<file path="src/rtl/subleq_stream_mux.sv">
// Registered N-to-1 stream multiplexer with valid/ready on every channel.
// External-select (MODE 0) or round-robin (MODE 1) arbitration feeding one output register.
module subleq_stream_mux #(
  parameter int WIDTH = 8,
  parameter int N_IN  = 2,
  parameter int SEL_W = 1,
  parameter int MODE  = 0
) (
  input  logic                    clk,
  input  logic                    rst_n,
  input  logic [N_IN*WIDTH-1:0]   in_data,
  input  logic [N_IN-1:0]         in_valid,
  output logic [N_IN-1:0]         in_ready,
  input  logic [SEL_W-1:0]        sel,
  output logic [WIDTH-1:0]        out_data,
  output logic                    out_valid,
  input  logic                    out_ready,
  output logic [SEL_W-1:0]        out_src
);

  localparam int SEL_W_EXP = ($clog2(N_IN) < 1) ? 1 : $clog2(N_IN);

  if (N_IN < 2 || N_IN > 16) begin : g_bad_n_in
    $error("subleq_stream_mux: N_IN must be in 2..16");
  end
  if (SEL_W != SEL_W_EXP) begin : g_bad_sel_w
    $error("subleq_stream_mux: SEL_W must equal clog2(N_IN), minimum 1");
  end
  if (MODE != 0 && MODE != 1) begin : g_bad_mode
    $error("subleq_stream_mux: MODE must be 0 or 1");
  end

  logic [WIDTH-1:0] data_q, data_d;
  logic [SEL_W-1:0] src_q, src_d;
  logic [SEL_W-1:0] ptr_q, ptr_d;
  logic             valid_q, valid_d;

  logic             load_en;
  logic             grant_valid;
  logic [SEL_W-1:0] g;
  logic [WIDTH-1:0] g_data;
  logic             capture;

  // The output register can take a new word when empty or when it drains this cycle.
  assign load_en = !valid_q || out_ready;

  always_comb begin : grant_sel
    int idx;
    idx         = 0;
    g           = '0;
    grant_valid = 1'b0;
    if (MODE == 0) begin
      g           = sel;
      grant_valid = (int'(sel) < N_IN);
    end else begin
      // Scan downward so the lowest offset from ptr (the nearest valid channel) wins.
      for (int k = N_IN - 1; k >= 0; k--) begin
        idx = int'(ptr_q) + k;
        if (idx >= N_IN) idx = idx - N_IN;
        if (in_valid[idx]) begin
          g           = SEL_W'(idx);
          grant_valid = 1'b1;
        end
      end
    end
  end

  always_comb begin : grant_data
    g_data = '0;
    for (int i = 0; i < N_IN; i++) begin
      if (g == SEL_W'(i)) g_data = in_data[i*WIDTH +: WIDTH];
    end
  end

  always_comb begin : ready_gen
    in_ready = '0;
    for (int i = 0; i < N_IN; i++) begin
      in_ready[i] = rst_n && load_en && grant_valid && (g == SEL_W'(i));
    end
  end

  assign capture = |(in_ready & in_valid);

  always_comb begin : next_state
    data_d  = data_q;
    src_d   = src_q;
    valid_d = valid_q;
    ptr_d   = ptr_q;
    if (capture) begin
      data_d  = g_data;
      src_d   = g;
      valid_d = 1'b1;
      if (MODE != 0) begin
        ptr_d = (int'(g) == N_IN - 1) ? '0 : g + SEL_W'(1);
      end
    end else if (valid_q && out_ready) begin
      valid_d = 1'b0;
    end
  end

  always_ff @(posedge clk) begin
    if (!rst_n) begin
      data_q  <= '0;
      src_q   <= '0;
      valid_q <= 1'b0;
      ptr_q   <= '0;
    end else begin
      data_q  <= data_d;
      src_q   <= src_d;
      valid_q <= valid_d;
      ptr_q   <= ptr_d;
    end
  end

  assign out_data  = data_q;
  assign out_src   = src_q;
  assign out_valid = valid_q;

endmodule

</file>
<file path="config.mk">
export PLATFORM = ihp-sg13g2
export DESIGN_NAME = subleq_stream_mux
export DESIGN_NICKNAME = d
export VERILOG_FILES = /design/src/rtl/subleq_stream_mux.sv
export SDC_FILE = /design/constraint.sdc
export NUM_CORES = 1
export LEC_CHECK = 0
export ABC_AREA = 1
export BUFFER_PORTS_ARGS = -buffer_cell sg13g2_buf_2
export CAP_MARGIN = 20
export CORE_AREA = 24 24 87 90
export DETAILED_ROUTE_END_ITERATION = 10
export DIE_AREA = 0 0 111 114
export RECOVER_POWER = 100
export SETUP_SLACK_MARGIN = 0.15
export SKIP_CTS_REPAIR_TIMING = 1
export SLEW_MARGIN = 30
export SYNTH_ARGS = -nofsm -noshare
export SYNTH_HDL_FRONTEND = slang
export SYNTH_SLANG_ARGS = --single-unit
export TNS_END_PERCENT = 30
</file>
<file path="constraint.sdc">
create_clock -name clk -period 1.5 [get_ports clk]
set_input_delay 0.3 -clock clk [delete_from_list [all_inputs] [get_ports clk]]
set_output_delay 0.3 -clock clk [all_outputs]
set_load 0.02 [all_outputs]
</file>
==> results of run 1 <==
## sequential cells by signal, summed over array words and instances (netlist names)
signal	flops
out_valid	1
out_src	1
out_data	8
## cells by family after synthesis
kind of cell / synth area share, %
AO/OA/AOI/OAI: 6.91
buffers and inverters: 15.7
flip-flops: 41.5
other: 0.614
AND/OR/NAND/NOR: 35.3
## placed cells by master (no fill, tap or decap)
| cell | instances |
|---|---|
| buf_1 | 19 |
| buf_2 | 23 |
| nor2b_1 | 16 |
| tiehi | 10 |
| nand2_1 | 18 |
| nand3_1 | 8 |
| a21oi_1 | 9 |
| inv_1 | 10 |
| nand4_1 | 2 |
| inv_8 | 1 |
| nor3_1 | 2 |
| inv_2 | 1 |
| nor2_1 | 2 |
| dfrbpq_1 | 10 |
| nand2_2 | 1 |
## report_power, final
part           internal, mW  total [mW]  switching [mW]
Sequential            0.383       0.388         0.00538
Clock                0.0398      0.0933          0.0534
Combinational        0.0478       0.107          0.0594
Total                 0.470       0.589           0.118
## critical path, cell delays in order
cell and delay (ps):
buf_1 150, buf_1 160, nor3_1 120, buf_1 140
## per-layer routing
metal	vias to the layer above	part of all wire (%)	global-route usage [%]
Metal4	0	2.8	0
Metal2	254	51	8.75
Metal3	12	46	5.14
Metal1	359	-	-
Metal5	-	0	0
## worst paths after layout
| kind | end | slack (ps) |
|---|---|---|
| hold reg to reg | out_src | 320 |
| hold / removal | out_src | 320 |
| setup / recovery | in_ready[0] | 330 |
| setup reg to reg | out_data[0] | 500 |
## layout make-up
cell class                 instances  area share [%]
inverter                          12            5.38
tie                               10            4.89
multi-input combinational         58            33.4
sequential                        10            33.0
timing repair buffer              39            21.5
clock buffer                       3            1.83
==> results.yml, run 1 <==
status:
  status: "finished clean"
layout:
  final_layout_size_suffix_gt1_share_pct: 19.7
  final_area_um2: 1480
  utilization_pct: 39.0
  fin_nets: 156
  final-seq-area_um2: 490
  num_antenna_cells: 0
  num-fill-cells: 272
  multi_input_area_um2: 495
  final_cells: 132
  area.growth.synth_to_final_pct: 25.7
timing:
  min_period_ps: 1170
  setup_violations: 0
  hold_ws_ps: 322
  tightest_slew_ps: 196
  skew_ps: 7.69
  slew_viol_final: 0
  fin_tns_setup_ps: 0
  setup_ws_ps: 333
  rsz0062_at_grt: "false"
  slew_headroom_pct: 92.2
  final-hold-violation-count: 0
  layout_worst_path_cycle_share_pct: 77.8
  max_freq_mhz: 857
  drv_fanout: 0
logic_synthesis:
  synth_warnings: 1
  syn_area_per_cell_um2: 13.7
  yosysSeqAreaShare_pct: 41.5
  dominantRegCellSynth: "dfrbpq_1"
  ys_types: 17
  synth_top_area_cell: "dfrbpq_1"
  synth_top_area_share_pct: 41.5
  ys_seq_elements: 10
  synthCells: 86
  yosysMostFrequentCell: "nand2_1"
  yosys-top-cells-area: "dfrbpq_1 (41%), nor2b_1 (12%), nand2_1 (10%), a21oi_1 (6.9%), nand3_1 (6.1%)"
  synthesis.area_um2: 1180
  synthTopCellsByCount: "nand2_1 (17), nor2b_1 (16), dfrbpq_1 (10), inv_1 (10), a21oi_1 (9)"
grt:
  grt_pass1_wl_um: 4380
  grt-ovfl-total: 0
  grt_max_degree: 9
  grt_usage_pct: 3.35
  grt_pass1_vias: 670
  antenna_found_initial: 0
drt:
  wl_metal3_um: 1310
  ant_nets: 0
  drt-pass1-iter-count: 4
  via_per_inst: 4.73
  dr.first_iter.drc_count: 36
  drc: 0
  finalWirelength_um: 2810
  vias: 625
  wl_metal4_um: 79
  wl_metal2_um: 1430
  wl_per_cell_um: 21.3
worst_setup_path:
  critPathMaxFanout: 7
  cp.arrival_ps: 870
  worstRegToRegCells: 6
  path_class: "in -> out"
  crit_path_start_kind: "input port"
  cp-end-kind: "primary output"
  rr_startpoint: "out_valid"
  cp-startpoint: "sel"
  crit_required_ps: 1200
placed_design:
  place_inst: 129
  hpwl_um: 2470
  dp_slack_ps: 335
  gp_congestion: 0.530
  place_area_um2: 1480
  port_buffers: 33
floorplan:
  die_y_um: 114
  die_area_um2: 12700
  die_w_um: 111
  coreArea_um2: 3800
  ios: 34
  initial_core_util_pct: 31.1
  row_count: 16
  tapCellCount: 0
clock_tree:
  root_buffer: "buf_2"
  clk_path_buf_depth: 2
  cts.sinks: 10
  numCtsBuffers: 3
  clk_pin_slew_ps: 60
  cts_max_level: 1
  cts_tree: "done"
  clock_latency_ps: 160
power_and_ir_drop:
  p_leak_nw: 147
  total_power_mw: 0.589
  irDropWorstVdd_mv: 3.27
  p_per_area_nw_per_um2: 397
worst_hold_path:
  hold_depth: 2
  hp-class: "reg -> reg"
  hold_start: "out_src"
flow_run:
  drv_cap: 0
(Power assumes the default switching activity.)
==> inputs of run 2 (changes only) <==
- ABC_AREA: 1 -> 0
- clock period: 1.5 -> 1 ns (I/O delays scaled with it)
==> results.yml, run 2 <==
layout:
  num_antenna_cells: 0
  final_area_um2: 1440
  final-seq-area_um2: 490
  area.growth.synth_to_final_pct: 41.3
  fin_nets: 125
  mostFrequentLayoutCell: "buf_2"
  mostFrequentLayoutCells: "buf_2 (24), buf_1 (18), mux2_1 (17), dfrbpq_1 (10), tiehi (10)"
  final_layout_size_suffix_gt1_share_pct: 26.7
  num-fill-cells: 264
  multi_input_area_um2: 486
  largest_reg_flops: 8
worst_setup_path:
  worstRegToRegCells: 5
  crit_path_start_kind: "flop"
  cpMaxStageDelayCell: "dfrbpq_1"
  rr_startpoint: "out_valid"
  r2r_end: "out_data[7]"
  path_class: "reg -> reg"
  cpPeakStageDelay_ps: 200
  cp-end-kind: "flop"
  rrSetupSlack_ps: 140
  endpoint: "out_data[7]"
  critPathMaxFanout: 6
  path_depth: 5
  path_buf_inv: 2
  cp-startpoint: "out_valid"
  cp_top_family: "buffers and inverters"
  crit_chain: "nand2b_2 -> buf_4 -> nand3_1 -> buf_1 -> mux2_1"
  crit_required_ps: 1040
  cp.arrival_ps: 910
logic_synthesis:
  synth_top_area_cell: "dfrbpq_1"
  yosys-top-cells-area: "dfrbpq_1 (48%), mux2_1 (30%), and2_1 (7.1%), a21oi_1 (2.7%), nor2b_1 (1.8%)"
  yosysSeqAreaShare_pct: 48.0
  synth_warnings: 1
  synthTopCellsByCount: "mux2_1 (17), dfrbpq_1 (10), and2_1 (8)"
  yosysMostFrequentCell: "mux2_1"
  synth_top_area_share_pct: 48.0
  synthesis.area_um2: 1020
  dominantRegCellSynth: "dfrbpq_1"
  synthCells: 51
  ys_types: 16
  syn_area_per_cell_um2: 20.0
  ys_seq_elements: 10
grt:
  grt-ovfl-total: 0
  grt_max_degree: 9
  grt_usage_pct: 2.83
  grt_pass1_wl_um: 3680
  grt_pass1_vias: 530
  antenna_found_initial: 0
clock_tree:
  cts_max_level: 1
  numCtsBuffers: 3
  clk_pin_slew_ps: 50
  clk_path_buf_depth: 2
  cts.sinks: 10
  root_buffer: "buf_2"
  cts_tree: "done"
  clock_latency_ps: 160
timing:
  final-hold-violation-count: 0
  skew_ps: 3.84
  setup_violations: 0
  hold_ws_ps: 222
  drv_fanout: 0
  slew_headroom_pct: 94.0
  fin_tns_setup_ps: 0
  rsz0062_at_grt: "true"
  slew_viol_final: 0
  max_freq_mhz: 1160
  layout_worst_path_cycle_share_pct: 86.3
  min_period_ps: 863
  tightest_slew_ps: 151
placed_design:
  hpwl_um: 2270
  port_buffers: 33
  place_area_um2: 1390
  gp_congestion: 0.534
floorplan:
  die_y_um: 114
  die_w_um: 111
  ios: 34
  die_area_um2: 12700
  coreArea_um2: 3800
  tapCellCount: 0
  initial_core_util_pct: 26.8
  row_count: 16
drt:
  drt-pass1-iter-count: 4
  vias: 494
  finalWirelength_um: 2610
  wl_per_cell_um: 25.8
  drc: 0
  via_per_inst: 4.89
  ant_nets: 0
  dr.first_iter.drc_count: 23
status:
  status: "finished clean"
power_and_ir_drop:
  irDropWorstVdd_mv: 2.06
  total_power_mw: 0.896
  p_leak_nw: 151
  p_per_area_nw_per_um2: 622
flow_run:
  drv_cap: 0
worst_hold_path:
  hp-class: "in -> reg"
run 2: final cells by class:
type                    count  share of cell area (%)
tie cells                  10                    5.04
clock buffers               3                    1.89
inverters                   1                   0.378
multi-input cells          36                    33.8
flip-flops and latches     10                    34.0
repair buffers             41                    24.9
run 2: worst min path at each step:
stage	start	to	slack, ps	cells past startpoint
after global routing	rst_n	out_valid	220	3
after CTS	rst_n	out_valid	220	3
final	rst_n	out_valid	220	3
after detailed placement	out_src	out_src	290	2
after floorplan	in_valid[1]	out_src	320	2
after global placement	out_src	out_src	290	2
run 2: power breakdown:
part / switching, mW / internal, mW / total, mW
combinational: 0.0767 / 0.0902 / 0.167
clock: 0.0788 / 0.0596 / 0.139
sequential: 0.0102 / 0.581 / 0.591
run 2: cells by family after synthesis:
group	after synthesis	share of synthesized area (%)
buffers and inverters	4	3.56
muxes	17	30.2
AOI/OAI and AO/OA	4	3.56
DFF	10	48.0
and+or+nand+nor	15	13.9
other	1	0.712
run 2: per-layer routing:
metal   vias to the layer above  global-route usage, %  routed length [um]
Metal2                      216                   5.98                1190
Metal5                        -                      0                   0
Metal1                      274                      -                   -
Metal4                        0                      0                  23
Metal3                        4                   5.37                1400
run 2: per-stage QoR:
stage               cells  setup WS (ps)  util (%)
CTS                    98           85.7      37.4
detailed placement     95           37.8      36.6
global placement       95           56.0      36.6
floorplan              60            219         -
global route          101           74.6      37.9
finish                101            137      37.9
run 2: worst min-delay path, delay by kind of cell:
kind	cells	cell delay, ps
buf+inv	2	130
compound gates	1	30
==> inputs of run 3 (changes only) <==
- ABC_AREA: 0 -> 1
==> results.yml, run 3 (synthesized netlist as in run 1, its figures left out) <==
status:
  status: "finished clean"
timing:
  slew_headroom_pct: 92.3
  slew_viol_final: 0
  drv_fanout: 0
  hold_ws_ps: 228
  fin_tns_setup_ps: 0
  max_freq_mhz: 1130
  final-hold-violation-count: 0
  setup_ws_ps: 117
  layout_worst_path_cycle_share_pct: 88.3
  rsz0062_at_grt: "true"
  tightest_slew_ps: 193
  setup_violations: 0
  min_period_ps: 883
  skew_ps: 10.9
worst_setup_path:
  crit_path_start_kind: "flop"
  path_class: "reg -> out"
  worstRegToRegCells: 7
  critPathMaxFanout: 3
  cp-startpoint: "out_valid"
  cp-end-kind: "primary output"
  crit_required_ps: 800
  rrSetupSlack_ps: 120
  r2r_end: "out_data[3]"
  cp.arrival_ps: 680
  rr_startpoint: "out_valid"
floorplan:
  coreArea_um2: 3800
  row_count: 16
  initial_core_util_pct: 31.1
  tapCellCount: 0
  ios: 34
  die_w_um: 111
  die_area_um2: 12700
  die_y_um: 114
clock_tree:
  cts_max_level: 1
  cts_tree: "done"
  root_buffer: "buf_2"
  clk_path_buf_depth: 2
  cts.sinks: 10
  clk_pin_slew_ps: 70
  numCtsBuffers: 3
  clock_latency_ps: 170
grt:
  grt_pass1_wl_um: 4490
  grt_max_degree: 9
  grt-ovfl-total: 0
  antenna_found_initial: 0
  grt_usage_pct: 3.39
  grt_pass1_vias: 668
flow_run:
  drv_cap: 0
drt:
  wl_metal2_um: 1570
  top_layer_used: "Metal4"
  dr.first_iter.drc_count: 28
  vias: 624
  finalWirelength_um: 2880
  wl_per_cell_um: 21.3
  ant_nets: 0
  wl_metal3_um: 1290
  via_per_inst: 4.62
  drt-pass1-iter-count: 4
  drc: 0
  wl_metal4_um: 23
worst_hold_path:
  holdPathEnd: "out_data[3]"
  hold_depth: 3
  hp-class: "in -> reg"
  hold_start: "rst_n"
layout:
  largest_reg_flops: 8
  area.growth.synth_to_final_pct: 32.1
  mostFrequentLayoutCells: "buf_2 (26), buf_1 (17), nor2b_1 (16), nand2_1 (15)"
  num_antenna_cells: 0
  final_layout_size_suffix_gt1_share_pct: 26.7
  utilization_pct: 41.0
  fin_nets: 159
  mostFrequentLayoutCell: "buf_2"
placed_design:
  gp_congestion: 0.532
  port_buffers: 33
  hpwl_um: 2430
  dp_slack_ps: -21.8
power_and_ir_drop:
  irDropWorstVdd_mv: 3.18
  p_per_area_nw_per_um2: 579
  p_leak_nw: 143
run 3: cell types whose count changed in the layout (fill, tap and decap cells not counted), moves of 2 or more:
cell / previous run / this run
nor3_2: 0 / 2
a21oi_1: 3 / 9
nand2_2: 0 / 4
buf_2: 24 / 26
mux2_1: 17 / 0
nor2b_1: 2 / 16
and2_1: 8 / 0
inv_1: 1 / 10
nand4_1: 0 / 2
nand2_1: 1 / 15
nand3_1: 1 / 8
run 3: how the worst max path moves through the flow:
stage,to,slack [ps],depth (start not counted)
3_5_place_dp,out_data[2],-20,7
2_1_floorplan,out_data[0],200,6
5_1_grt,in_ready[1],30,4
4_1_cts,in_ready[1],100,4
6_report,in_ready[0],120,4
3_3_place_gp,out_data[6],10,7
run 3: critical path, cell delays in order, from the launching register on:
cell	delay, ps
dfrbpq_1	200
nand2_2	40
inv_1	60
nor3_2	70
buf_1	140
run 3: where the power goes:
part           switching [mW]  internal, mW
Clock                  0.0865        0.0598
Sequential            0.00788         0.574
Combinational          0.0933        0.0814
Total                   0.188         0.715
run 3: through the flow:
| stage | area, um2 | total power, mW | instances |
|---|---|---|---|
| 6_report | 1560 | 0.903 | 135 |
| 5_1_grt | 1560 | 0.953 | 135 |
| 4_1_cts | 1530 | 0.909 | 133 |
| 3_5_place_dp | 1500 | 0.765 | 130 |
| 3_3_place_gp | 1500 | 0.762 | 130 |
| 2_1_floorplan | 1250 | 0.703 | 95 |
run 3: routing by layer:
layer	track usage (%)	up-vias
Metal5	0	-
Metal2	8.95	259
Metal4	0	0
Metal3	5.12	4
Metal1	-	361
run 3: cell type report:
| class | count | area, um2 |
|---|---|---|
| Multi-Input combinational cell | 58 | 521 |
| Fill cell | 275 | 2240 |
| Inverter | 12 | 79.8 |
| Clock buffer | 3 | 27.2 |
| Timing Repair Buffer | 42 | 370 |
| Tie cell | 10 | 72.6 |
| Sequential cell | 10 | 490 |
